<file path="config.mk">
export PLATFORM = ihp-sg13g2
export DESIGN_NAME = if_stage
export DESIGN_NICKNAME = d
export VERILOG_FILES = /design/src/rtl/icarus_pkg.sv /design/src/rtl/if_id_reg.sv /design/src/rtl/if_stage.sv
export SDC_FILE = /design/constraint.sdc
export NUM_CORES = 1
export LEC_CHECK = 0
export ABC_AREA = 1
export BUFFER_PORTS_ARGS = -buffer_cell sg13g2_buf_2
export CORE_MARGIN = 22
export CORE_UTILIZATION = 50
export CTS_CLUSTER_DIAMETER = 150
export DETAILED_ROUTE_END_ITERATION = 7
export PLACE_DENSITY_LB_ADDON = 0.3
export SLEW_MARGIN = 20
export SYNTH_ARGS = -nofsm -noshare
export SYNTH_HDL_FRONTEND = slang
export SYNTH_SLANG_ARGS = --single-unit
</file>
<file path="constraint.sdc">
create_clock -name Clk -period 3.65 [get_ports Clk]
set_input_delay 0.1825 -clock Clk [delete_from_list [all_inputs] [get_ports Clk]]
set_output_delay 0.1825 -clock Clk [all_outputs]
set_load 0.005 [all_outputs]
</file>
<file path="src/rtl/icarus_pkg.sv">
// icarus_pkg: shared fetch-state encoding and constants for the pipeline front end
package icarus_pkg;
  typedef enum logic [1:0] {FETCH = 2'd0, HOLD = 2'd1, DROP = 2'd2} fetch_state_t;
  localparam logic [31:0] NOP_INSTR_DEFAULT = 32'h0000_0000;
  localparam logic [31:0] PC_INC = 32'd4;
  function automatic logic [31:0] pc_inc(input logic [31:0] pc);
    return pc + PC_INC;
  endfunction
endpackage

</file>
<file path="src/rtl/if_id_reg.sv">
// if_id_reg: instruction/PC/valid pipeline register with stall-hold and flush-to-bubble
module if_id_reg #(
  parameter logic [31:0] NOP_INSTR = icarus_pkg::NOP_INSTR_DEFAULT
) (
  input  logic        clk,
  input  logic        rst,
  input  logic        stall,
  input  logic        flush,
  input  logic [31:0] next_instr,
  input  logic [31:0] next_pc,
  input  logic        next_valid,
  output logic [31:0] instr,
  output logic [31:0] pc,
  output logic        valid
);
  always_ff @(posedge clk or posedge rst)
    if (rst) {instr, pc, valid} <= {NOP_INSTR, 32'd0, 1'b0};
    else if (flush) {instr, pc, valid} <= {NOP_INSTR, 32'd0, 1'b0};
    else if (!stall) {instr, pc, valid} <= {next_instr, next_pc, next_valid};
endmodule

</file>
<file path="src/rtl/if_stage.sv">
// if_stage: PC, fetch FSM and IF/ID register in front of a variable-latency instruction memory
module if_stage import icarus_pkg::*; #(
  parameter logic [31:0] RESET_PC  = 32'h0000_0000,
  parameter logic [31:0] NOP_INSTR = NOP_INSTR_DEFAULT
) (
  input  logic        Clk,
  input  logic        Rst,
  input  logic        Stall,
  input  logic        Flush,
  input  logic        Redirect,
  input  logic [31:0] RedirectPC,
  output logic        IMemReq,
  output logic [31:0] IMemAddr,
  input  logic        IMemRdy,
  input  logic [31:0] IMemData,
  output logic [31:0] IM,
  output logic [31:0] PCI_Out,
  output logic        IF_Valid
);
  fetch_state_t state, state_nxt;
  logic [31:0] pc, pc_nxt, req_pc, buf_instr, buf_pc, pc_plus, redirect_pc;
  logic ld_valid;
  assign pc_plus = pc_inc(pc);
  assign redirect_pc = RedirectPC & ~32'd3;
  always_comb begin
    state_nxt = state;
    pc_nxt = pc;
    case (state)
      FETCH:
        if (Redirect) begin
          pc_nxt = redirect_pc;
          state_nxt = IMemRdy ? FETCH : DROP;
        end else if (IMemRdy) begin
          pc_nxt = pc_plus;
          state_nxt = Stall ? HOLD : FETCH;
        end
      HOLD:
        if (Redirect) begin
          pc_nxt = redirect_pc;
          state_nxt = FETCH;
        end else if (Flush || !Stall) state_nxt = FETCH;
      DROP: begin
        pc_nxt = Redirect ? redirect_pc : pc;
        state_nxt = IMemRdy ? FETCH : DROP;
      end
      default: state_nxt = FETCH;
    endcase
  end
  // req_pc remembers the address whose response is still in flight after a redirect
  always_ff @(posedge Clk or posedge Rst)
    if (Rst) begin
      state <= FETCH;
      pc <= RESET_PC;
      req_pc <= RESET_PC;
      buf_instr <= NOP_INSTR;
      buf_pc <= 32'd0;
    end else begin
      state <= state_nxt;
      pc <= pc_nxt;
      if (state == FETCH && Redirect && !IMemRdy) req_pc <= pc;
      if (state == FETCH && IMemRdy && !Redirect && Stall) {buf_instr, buf_pc} <= {IMemData, pc_plus};
    end
  assign IMemReq = !Rst && state != HOLD;
  assign IMemAddr = state == DROP ? req_pc : pc;
  assign ld_valid = state == HOLD || (state == FETCH && IMemRdy);
  if_id_reg #(.NOP_INSTR(NOP_INSTR)) u_if_id (
    .clk(Clk),
    .rst(Rst),
    .stall(Stall),
    .flush(Redirect || Flush),
    .next_instr(state == HOLD ? buf_instr : ld_valid ? IMemData : NOP_INSTR),
    .next_pc(state == HOLD ? buf_pc : ld_valid ? pc_plus : 32'd0),
    .next_valid(ld_valid),
    .instr(IM),
    .pc(PCI_Out),
    .valid(IF_Valid)
  );
endmodule

</file>
After elaboration in Yosys (flattened, before gate mapping)
Cells that the tools add are included.
- output and inout port bits: 98
- bits of input ports: 70
- register bits: 195
- word-level logic and storage cells: 56
- reductions and logical operators: 18
- add/sub/neg operators: 1
- muxes and demuxes: 22
- eq/ne operators: 7
- operators with widths (cell ; count):
    $mux 32 ; 12
    $pmux 32 s2 ; 1
    $add 32x3->32 const B ; 1
    $mux 2 ; 5
    $logic_and 1x1->1 ; 6
    $ne 2x1->1 const B ; 3
    $ne 3x3->1 const B ; 2
    $pmux 2 s3 ; 1
    $logic_not 1->1 ; 4
    $logic_or 1x1->1 ; 3
    $mux 1 ; 3
    $reduce_and 3->1 ; 1
    $eq 2x1->1 const B ; 1
    $eq 2x2->1 const B ; 1
    $logic_not 2->1 ; 1
    $reduce_and 2->1 ; 1
    $reduce_bool 2->1 ; 1
    $reduce_or 2->1 ; 1

Longest topological paths before layout
Gate-level depths: netlist of run 1.
- depth after elaboration: 7
- gate-level depth with buffers: 16
- depth with buffers taken out: 16

Modules after synthesis
From an unflattened synthesis of run 1, not the netlist that was laid out.
- cells, all modules: 1104
- area, all modules: 16946.2 sq um
- modules (own cells, without submodules) (module ; instances ; sequential area each (sq um) ; area each (sq um) ; cells each):
    if_stage ; 1 ; 6074.6 ; 11827.7 ; 820
    if_id_reg ; 1 ; 3184.3 ; 5118.4 ; 284

Worst setup path before layout of run 1
Ideal clock, no wire load.
- path kind: flip-flop to flip-flop
- from: reg pc[2]
- to: reg u_if_id.pc[30]
- path slack: 1333 ps
- setup time: 117 ps
- arrival time: 2200 ps
- stages on the path, launching flop included: 17
- path buffers: 0
- clock period less this slack: 2317 ps
- data required time: 3533 ps
- path through: dfrbpq_1 > nand2_2 > nor3_2 > nand4_1 > nor3_2 > nand4_1 > nor3_2 > nand4_1 > nor3_2 > nand3_1 > nor2_2 > nand2b_2 > nand2_1 > nand2_2 > o21ai_1 > nand2_1 > nand2_1
- cells in the longest elaborated chain, start to end: 5
- RTL lines (element ; line ; RTL):
    start: declaration ; if_stage.sv:21 ; logic [31:0] pc, pc_nxt, req_pc, buf_instr, buf_pc, pc_plus, redirect_pc;
    start signal: assignment ; if_stage.sv:59 ; pc <= pc_nxt;
    $add 32x3->32 ; icarus_pkg.sv:7 ; return pc + PC_INC;
    $mux 32 (2 in series) ; if_stage.sv:72 ; .next_pc(state == HOLD ? buf_pc : ld_valid ? pc_plus : 32'd0),
    $mux 32 ; if_id_reg.sv:19 ; else if (!stall) {instr, pc, valid} <= {next_instr, next_pc, next_valid};
    $mux 32 ; if_id_reg.sv:18 ; else if (flush) {instr, pc, valid} <= {NOP_INSTR, 32'd0, 1'b0};
    end signal: assignment ; if_id_reg.sv:17 ; if (rst) {instr, pc, valid} <= {NOP_INSTR, 32'd0, 1'b0};
    end signal: assignment ; if_id_reg.sv:18 ;
    end signal: assignment ; if_id_reg.sv:19 ;
    end: declaration ; if_id_reg.sv:13 ; output logic [31:0] pc,
Every way passes these cells. The select of a mux whose other input is x is not followed.
A chain may end at the register's enable or synchronous reset.

Final worst setup path of run 1
- from: reg pc[2]
- to: reg pc[31]
- cells in the longest elaborated chain, start to end: 4
- RTL lines (element ; line ; RTL):
    $add 32x3->32 ; icarus_pkg.sv:7 ;
    $mux 32 ; if_stage.sv:33 ; end else if (IMemRdy) begin
    $mux 32 ; if_stage.sv:30 ; if (Redirect) begin
    $pmux 32 s2 ; if_stage.sv:28 ; case (state)
Every way passes these cells. The select of a mux whose other input is x is not followed.

==> flow_summary_export.csv, run 1 <==
group,metric,value,unit
logic_synthesis,synth.distinct_cells,25,
sta,period_share,80.0,%
logic_synthesis,netlist_instances,884,
sta,drv_slew,0,
floorplanning,die_y,221,microns
clock_tree,postCtsSetupBuffers,0,
critical_path,crit_required,3.90,ns
critical_path,critPathLaunchType,"flop",
clock_tree,cts_buffer_depth,3,
clock_tree,hold_buffers,35,
route,wl_metal2,16600,microns
logic_synthesis,avgSynthCellArea,17.6,sq um
clock_tree,cts.sinks,188,
floorplanning,dieArea,0.0487,sq mm
cells_and_area,final_common_cell,"dfrbpq_1",
route,antenna_left,0,
critical_path,critPathKind,"flop to flop",
clock_tree,ctsResizeCount,0,
route,dr.first_iter.drc_count,325,
route,routed_via_density,5.92,
grt,grt_max_degree,17,
clock_tree,cts_inserted_buffers,49,
cells_and_area,area_growth,25.2,%
outcome,status,"finished, violations left",
route,drc,0,
floorplanning,taps,0,
logic_synthesis,yosysWarnings,1,
pwr,p_sw,0.00114,W
critical_path,reg2regPathDepth,14,
sta,max_freq,343,MHz
placed_design,dp_hpwl,24400,microns
sta,finalSetupTns,0,ns
floorplanning,fp.dieW,221,microns
clock_tree,cts_htree_levels,5,
flow_run,drv_cap,0,
pwr,vdd_drop_max,3.77,mV
pwr,p_leak,842,nW
outcome,violations,"fanout limit",
critical_path,r2r-end,"pc[31]",
hold_path,holdPathStages,3,
hold_path,hold_path.class,"input pin to flop",
placed_design,place_congestion,0.548,
clock_tree,clock-root-buffer,"buf_8",
cells_and_area,nNetsFinal,1252,
route,drt_wl_total,32200,microns
sta,slew_headroom,88.4,%
pwr,sw_frac_of_total,19.0,%
clock_tree,clk_latency,0.38,ns
floorplanning,start_util,50.9,%
cells_and_area,diodes,0,
floorplanning,core_area,0.0306,sq mm
logic_synthesis,ys_seq_area_share,59.1,%
pwr,p_int,0.00488,W
sta,setup_violations,0,
critical_path,reg2reg_from,"pc[2]",
logic_synthesis,synth_ff_type,"dfrbpq_1",
critical_path,r2r_setup_slack,0.73,ns
sta,period_minus_slack,2.92,ns
critical_path,critPathArrivalTime,3.17,ns
grt,antenna_found_initial,0,
route,wl_per_cell,27.2,microns
pwr,seqPwrFrac,56.3,%
hold_path,whs_endpoint,"pc[7]",
floorplanning,rows,46,
sta,tightest_slew,0.291,ns
floorplanning,io_pins,168,
pwr,pwr-share-comb,11.2,%
sta,drv_fanout,1,
route,drt-pass1-iter-count,4,
pwr,p_per_area,309,mW/mm^2
critical_path,crit_fanout,5,
cells_and_area,final_cell_mix,"dfrbpq_1 (188), buf_2 (163), o21ai_1 (136)",
logic_synthesis,ys_seq_elements,188,
clock_tree,cts_tree,"done",
critical_path,cp-end-kind,"flop",
route,vias,7009,
grt,grt_pass1_vias,7425,
sta,timing.hold.ws,0.0238,ns
placed_design,portBuffers,163,
logic_synthesis,synth_area,0.0156,sq mm
sta,hold_viol_final,0,
sta,rsz0062_at_grt,"no",
cells_and_area,drive_above_1_share,19.1,%
sta,clock_skew,0.0199,ns
pwr,clockPowerShare,32.4,%
route,wl_metal4,633,microns
clock_tree,clkTransAtPathRegs,0.03,ns
hold_path,hp-start,"RedirectPC[7]",
grt,grt_overflow_total,0,
grt,grt_pass1_wl,50100,microns
grt,track_usage,8.90,%
route,wl_metal3,15000,microns
==> how the worst max path moves through the flow <==
stage,start,to,depth (start not counted)
floorplan,Rst,buf_instr[0],1
global placement,pc[2],u_if_id.pc[29],16
detailed placement,pc[2],pc[31],14
CTS,pc[2],pc[31],14
global route,pc[2],pc[31],14
finish,pc[2],pc[31],14
==> final cells by class <==
cell class / count / area [sq um]
clock buffer: 49 / 1500
inverter: 69 / 377
multi-input combinational: 564 / 5550
tie: 2 / 14.5
sequential: 188 / 9210
clock inverter: 4 / 21.8
timing repair buffer: 308 / 2850
fill: 1480 / 11100
==> metrics by stage <==
step                      setup WS (ns)  std cells  instance area [sq um]  power [W]  utilization, %
final                             0.731       1184                  19500    0.00603            63.7
after detailed placement          0.744       1096                  17400    0.00407            56.9
after global routing              0.423       1184                  19500    0.00625            63.7
after global placement            0.823       1096                  17400    0.00404            56.9
after CTS                         0.732       1184                  19500    0.00604            63.7
after floorplan                  0.0693        885                  15600    0.00384               -
==> per-layer routing <==
metal	track usage, %	share of wire (%)
Metal4	0.0824	2.0
Metal3	14.6	47
Metal2	21.7	51
Metal5	0	0
==> power by group through the flow <==
stage	Combinational [W]	Sequential, W	Clock [W]
after CTS	0.000683	0.00339	0.00197
final	0.000677	0.00339	0.00195
after floorplan	0.000426	0.00341	0
after global routing	0.000764	0.00342	0.00206
after global placement	0.000637	0.00340	0
after detailed placement	0.000651	0.00342	0
==> sequential cells by signal (all words and copies together) (netlist names) <==
signal / count
pc: 30
req_pc: 30
buf_pc: 30
u_if_id.valid: 1
u_if_id.instr: 32
state: 2
u_if_id.pc: 31
buf_instr: 32
==> logic make-up (layout without fill, tap and decap cells) <==
logic type,Yosys count,in the layout,synth area share [%]
AO/OA/AOI/OAI,283,283,17.3
AND/OR/NAND/NOR,212,212,10.6
flip-flops,188,188,59.1
buffers and inverters,131,430,5.31
multiplexers,52,52,6.05
XOR/XNOR,17,17,1.58
other,1,2,0.0466
==> cells in the mapped netlist (2+ instances only) <==
cell / n / area share, %
nand2_2: 5 / 0.35
mux2_1: 52 / 6.1
a21o_1: 4 / 0.33
a22oi_1: 68 / 4.7
buf_1: 62 / 2.9
nor3_2: 5 / 0.52
inv_1: 68 / 2.4
nand2_1: 128 / 6.0
nor2b_1: 2 / 0.12
xnor2_1: 16 / 1.5
a21oi_1: 75 / 4.4
o21ai_1: 136 / 7.9
nor2_2: 2 / 0.14
dfrbpq_1: 188 / 59
nor2_1: 56 / 2.6
and2_1: 4 / 0.23
nand4_1: 3 / 0.21
nand3_1: 3 / 0.17
==> worst max-delay path, stage by stage, from the launching register on <==
cell	delay, ns
dfrbpq_1	0.24
nand2_2	0.10
nor3_2	0.17
nand4_1	0.28
nor3_2	0.19
nand4_1	0.29
nor3_2	0.20
nand4_1	0.31
nor3_2	0.26
nand3_1	0.25
nor3_2	0.14
nand2_2	0.09
xnor2_1	0.13
nor2_1	0.09
o21ai_1	0.06
Note: power is estimated with default switching activity, not from simulation.
==> inputs of run 2 (changes only) <==
Settings changed: ABC_AREA 1 to 0.
Clock period 3.65 ns to 2.5 ns, I/O delays scaled along.
==> run 2 against run 1 <==
Net effect: the flow still finishes with violations (fanout limit); count of clock-buffer cells in the layout is the same; die area grew 3.2%; synthesized cell count rose by 1.2%; sequential power increased by 45%; global-route usage up 0.23 points; critical path type is now flop to primary output; critical endpoint is now IMemAddr[13].
==> flow_summary_export.csv, run 2 <==
group,metric,value,unit
outcome,status,"finished, violations left",
outcome,violations,"fanout limit",
route,drt-pass1-iter-count,4,
logic_synthesis,yosysWarnings,1,
critical_path,reg2reg_from,"pc[9]",
floorplanning,fp.dieW,224,microns
logic_synthesis,synth_common_cells,"dfrbpq_1 (188), o21ai_1 (146), nand2_1 (102), a22oi_1 (83), buf_1 (65)",
critical_path,cp-end-kind,"primary output",
floorplanning,io_pins,168,
grt,grt_overflow_total,0,
route,antenna_left,0,
cells_and_area,multi_input_area,0.00610,sq mm
critical_path,r2r_setup_slack,0.68,ns
flow_run,drv_cap,0,
critical_path,cpPeakStageDelay,0.39,ns
logic_synthesis,synth_ff_type,"dfrbpq_1",
sta,period_share,73.6,%
route,drt_wl_total,34900,microns
cells_and_area,area_growth,24.5,%
logic_synthesis,synth_most_common_cell,"dfrbpq_1",
cells_and_area,final_common_cell,"dfrbpq_1",
hold_path,hold_path.class,"input pin to flop",
critical_path,critPathSlowestCell,"nor2b_1",
hold_path,hp-start,"RedirectPC[13]",
route,drc,0,
route,routed_via_density,6.22,
floorplanning,start_util,50.8,%
cells_and_area,seq_area,0.00921,sq mm
critical_path,crit_fanout,8,
logic_synthesis,yosys-top-cells-area,"dfrbpq_1 (57%), o21ai_1 (8.2%), a22oi_1 (5.6%)",
pwr,p_per_area,432,mW/mm^2
logic_synthesis,ys_seq_area_share,56.8,%
critical_path,path_buf_inv,3,
clock_tree,cts_tree,"done",
grt,antenna_found_initial,0,
critical_path,reg2regPathDepth,6,
logic_synthesis,avgSynthCellArea,18.1,sq um
sta,drv_slew,0,
grt,grt_pass1_vias,7776,
logic_synthesis,netlist.area_leader.share,56.8,%
cells_and_area,final_cell_mix,"dfrbpq_1 (188), buf_2 (169), o21ai_1 (146)",
clock_tree,postCtsSetupBuffers,0,
clock_tree,cts_buffer_depth,3,
placed_design,dp_hpwl,26300,microns
logic_synthesis,ys_seq_elements,188,
hold_path,holdPathStages,3,
sta,max_freq,544,MHz
critical_path,r2r-end,"buf_pc[29]",
clock_tree,clk_latency,0.37,ns
cells_and_area,nNetsFinal,1273,
critical_path,crit_top_cell,"buf_1",
logic_synthesis,synth_area,0.0162,sq mm
pwr,vdd_drop_max,7.45,mV
critical_path,path_cells,"nor2b_1, buf_1, buf_1, mux2_1, buf_2",
floorplanning,rows,47,
placed_design,portBuffers,163,
cells_and_area,diodes,0,
cells_and_area,drive_above_1_share,18.8,%
critical_path,crit_required,2.38,ns
sta,hold_viol_final,0,
sta,finalSetupTns,0,ns
floorplanning,core_area,0.0319,sq mm
sta,rsz0062_at_grt,"no",
grt,grt_pass1_wl,53700,microns
logic_synthesis,synth.distinct_cells,29,
floorplanning,dieArea,0.0502,sq mm
placed_design,place_congestion,0.558,
sta,tightest_slew,0.560,ns
clock_tree,clkTransAtPathRegs,0.03,ns
grt,track_usage,9.13,%
floorplanning,taps,0,
critical_path,crit_family,"buffers and inverters",
sta,drv_fanout,1,
logic_synthesis,netlist_instances,895,
clock_tree,cts_htree_levels,5,
critical_path,critPathLaunchType,"flop",
critical_path,critPathArrivalTime,1.71,ns
route,wl_per_cell,29.0,microns
route,dr.first_iter.drc_count,322,
critical_path,critPathKind,"flop to primary output",
cells_and_area,fillCellCount,1571,
hold_path,whs_endpoint,"pc[13]",
sta,clock_skew,0.00939,ns
placed_design,place_area,0.0179,sq mm
sta,slew_headroom,77.7,%
sta,period_minus_slack,1.84,ns
clock_tree,cts.sinks,188,
pwr,p_leak,882,nW
sta,setup_violations,0,
clock_tree,cts_inserted_buffers,49,
cells_and_area,final_cell_area,0.0202,sq mm
grt,grt_max_degree,17,
clock_tree,clock-root-buffer,"buf_8",
route,vias,7490,
logic_synthesis,yosysTopAreaCell,"dfrbpq_1",
floorplanning,die_y,224,microns
run 2: kinds of logic (layout without fill, tap and decap cells):
group           Yosys count  after routing  share of synthesized area (%)
mux                      49             49                           5.48
other cells               1              2                         0.0448
buf+inv                 112            421                           5.54
simple gates            236            236                           12.6
xor+xnor                 29             29                           2.60
compound gates          280            280                           16.9
flops                   188            188                           56.8
run 2: repair_timing:
| item | CTS | global route |
|---|---|---|
| resized for setup | 0 | 0 |
| hold buffers | 45 | 0 |
| endpoints found under the hold margin | 74 | 0 |
run 2: layer usage:
layer	wire length, microns	global-route usage [%]	up-vias
Metal1	-	-	3903
Metal2	18300	23.0	3450
Metal3	15600	14.5	137
Metal4	948	0	0
Metal5	0	0	-
run 2: layout make-up:
cell class                 instances  share of cell area, %
clock buffer                      49                   7.45
clock inverter                     4                  0.108
inverter                          26                  0.710
multi-input combinational        594                   30.2
sequential                       188                   45.6
tie                                2                 0.0719
timing repair buffer             342                   15.8
run 2: how the worst max path moves through the flow:
stage	startpoint	depth (start not counted)	slack (ns)	endpoint
after floorplan	Rst	1	0.55	buf_instr[0]
after global placement	pc[9]	6	0.77	buf_pc[29]
after detailed placement	pc[9]	6	0.73	buf_pc[29]
after CTS	state[1]	5	0.62	IMemAddr[8]
after global routing	state[1]	5	0.48	IMemAddr[13]
final	state[1]	5	0.66	IMemAddr[13]
run 2: per-stage QoR:
stage / total power, W / worst slack [ns] / util, % / hold WS, ns / cells
2_1_floorplan: 0.00554 / 0.546 / - / 0.183 / 896
3_3_place_gp: 0.00583 / 0.769 / 56.2 / 0.271 / 1107
3_5_place_dp: 0.00586 / 0.734 / 56.2 / 0.275 / 1107
4_1_cts: 0.00874 / 0.619 / 63.3 / 0.000653 / 1205
5_1_grt: 0.00902 / 0.480 / 63.3 / 0.0134 / 1205
6_report: 0.00872 / 0.661 / 63.3 / 0.0176 / 1205
run 2: power by group:
part,switching [W],internal [W]
sequential,0.000200,0.00470
combinational,0.000515,0.000464
clock,0.000935,0.00190
total,0.00165,0.00707
run 2: worst reg2reg max path, stage by stage (launching register included):
cell	delay, ns
dfrbpq_1	0.24
and3_1	0.24
nand4_1	0.50
buf_1	0.26
nor4_2	0.23
xnor2_1	0.15
a21oi_1	0.08
==> inputs of run 3 (changes only) <==
Settings changed: ABC_AREA 0 to 1.
Clock period 2.5 ns to 1.77 ns, I/O delays scaled along.
==> run 3 against run 2 <==
Net effect: the flow finishes with violations (fanout limit, setup timing); design area grew 1.5%; global-route usage grew 0.33 points; die area shrank 3.1%; worst setup slack lost 0.95 ns; via count is essentially flat; sequential cell count is the same; critical path type is now flop to flop; largest cell class unchanged; highest routed layer unchanged.
==> flow_summary_export.csv, run 3 (synthesis results as in run 1) <==
group,metric,value,unit
outcome,status,"finished, violations left",
outcome,violations,"fanout limit, setup timing",
floorplanning,dieArea,0.0487,sq mm
floorplanning,taps,0,
route,drc,0,
critical_path,critPathSlowestCell,"dfrbpq_2",
sta,tightest_slew,0.268,ns
critical_path,path_buf_inv,2,
sta,timing.hold.ws,0.0155,ns
grt,grt_max_degree,17,
route,wl_per_cell,27.5,microns
critical_path,crit_required,2.01,ns
route,wl_metal3,16000,microns
critical_path,crit_family,"simple AND/OR/NAND/NOR gates",
critical_path,path_cells,"nand2_2, nor3_2, nand4_1, nor3_2, nand4_1, nor3_2, nand4_1, nor3_2, nand3_1, buf_4, nor2_2, buf_1, xnor2_1, a22oi_1, o21ai_1",
hold_path,holdPathStages,3,
pwr,p_per_area,613,mW/mm^2
clock_tree,cts.sinks,188,
floorplanning,io_pins,168,
route,drt-pass1-iter-count,4,
critical_path,critPathArrivalTime,2.30,ns
sta,max_freq,486,MHz
clock_tree,cts_htree_levels,5,
sta,worst_slack,-0.288,ns
sta,hold_viol_final,0,
grt,antenna_found_initial,0,
critical_path,cp-end-kind,"flop",
floorplanning,core_area,0.0306,sq mm
placed_design,place_congestion,0.544,
grt,track_usage,9.46,%
route,vias,7495,
sta,setup_violations,28,
critical_path,cpPeakStageDelay,0.19,ns
route,drt_wl_total,34800,microns
clock_tree,clock-root-buffer,"buf_8",
route,dr.first_iter.drc_count,403,
sta,slew_headroom,89.3,%
clock_tree,clkTransAtPathRegs,0.03,ns
route,antenna_left,0,
hold_path,hold_path.class,"input pin to flop",
sta,drv_slew,0,
hold_path,whs_endpoint,"pc[31]",
sta,drv_fanout,1,
pwr,p_leak,798,nW
critical_path,crit_fanout,3,
pwr,p_total,0.0126,W
critical_path,r2r-end,"u_if_id.pc[28]",
clock_tree,clk_latency,0.38,ns
pwr,vdd_drop_max,11.4,mV
sta,period_share,116,%
critical_path,reg2reg_from,"pc[2]",
clock_tree,cts_inserted_buffers,49,
flow_run,drv_cap,0,
route,routed_via_density,5.92,
placed_design,portBuffers,163,
critical_path,critPathKind,"flop to flop",
route,wl_metal4,1020,microns
cells_and_area,final_common_cell,"dfrbpq_1",
critical_path,critPathLaunchType,"flop",
grt,grt_overflow_total,0,
cells_and_area,diodes,0,
critical_path,reg2regPathDepth,15,
cells_and_area,nNetsFinal,1334,
cells_and_area,final_cell_mix,"dfrbpq_1 (185), buf_2 (176), buf_1 (149)",
route,wl_metal2,17800,microns
floorplanning,start_util,50.9,%
sta,period_minus_slack,2.06,ns
sta,rsz0062_at_grt,"yes",
cells_and_area,drive_above_1_share,20.1,%
cells_and_area,area_growth,31.4,%
floorplanning,die_y,221,microns
floorplanning,rows,46,
floorplanning,fp.dieW,221,microns
clock_tree,cts_tree,"done",
hold_path,hp-start,"RedirectPC[31]",
clock_tree,cts_buffer_depth,3,
placed_design,dp_hpwl,26000,microns
sta,clock_skew,0.0102,ns
grt,grt_pass1_wl,52900,microns
critical_path,r2r_setup_slack,-0.29,ns
critical_path,crit_top_cell,"nor3_2",
grt,grt_pass1_vias,7846,
[run 3: per-stage QoR]
stage / setup slack (ns) / util (%) / setup TNS, ns / instances / cell area, sq um
floorplan: -0.517 / - / -10.28 / 885 / 15600
global placement: -0.224 / 57.9 / -3.79 / 1130 / 17700
detailed placement: -0.268 / 57.9 / -5.20 / 1130 / 17700
CTS: -0.275 / 66.6 / -5.47 / 1255 / 20400
global route: -0.463 / 66.9 / -10.84 / 1267 / 20500
finish: -0.288 / 66.9 / -4.53 / 1267 / 20500
[run 3: final cells by class]
cell class | count | area (sq um)
clock buffer | 50 | 1510
multi-input combinational | 564 | 5580
timing repair buffer | 390 | 3760
inverter | 69 | 385
tie | 2 | 14.5
fill | 1432 | 10100
sequential | 188 | 9220
clock inverter | 4 | 21.8
[run 3: worst max path at each step]
stage	from	to	slack (ns)	depth (start not counted)
global placement	pc[2]	u_if_id.pc[29]	-0.22	17
finish	pc[2]	u_if_id.pc[28]	-0.29	15
detailed placement	pc[2]	u_if_id.pc[29]	-0.27	17
floorplan	pc[2]	u_if_id.pc[30]	-0.52	16
global route	pc[5]	buf_pc[28]	-0.46	15
CTS	pc[2]	pc[29]	-0.27	16
[run 3: power by group]
part	switching [W]	internal (W)
sequential	0.000265	0.00674
combinational	0.000809	0.000718
clock	0.00132	0.00269
[run 3: worst reg2reg max path, stage by stage, from the launching register on]
cell and delay, ns:
dfrbpq_2 0.19, nand2_2 0.06, nor3_2 0.09, nand4_1 0.15
nor3_2 0.14, nand4_1 0.16, nor3_2 0.12, nand4_1 0.17
nor3_2 0.13, nand3_1 0.10, buf_4 0.10, nor2_2 0.09
buf_1 0.11, xnor2_1 0.14, a22oi_1 0.09, o21ai_1 0.09
[run 3: timing repair]
item	in CTS	in global routing
hold buffers	62	1
setup endpoints to repair	34	40
resized for setup	9	8
pin swaps	9	16
endpoints found under the hold margin	95	1
setup buffers	10	13
[run 3: metal layers]
layer	track usage, %	vias to the layer above	share of wire [%]
Metal1	-	3923	-
Metal5	0	-	0
Metal2	22.7	3420	51
Metal3	15.6	152	46
Metal4	0.375	0	2.9
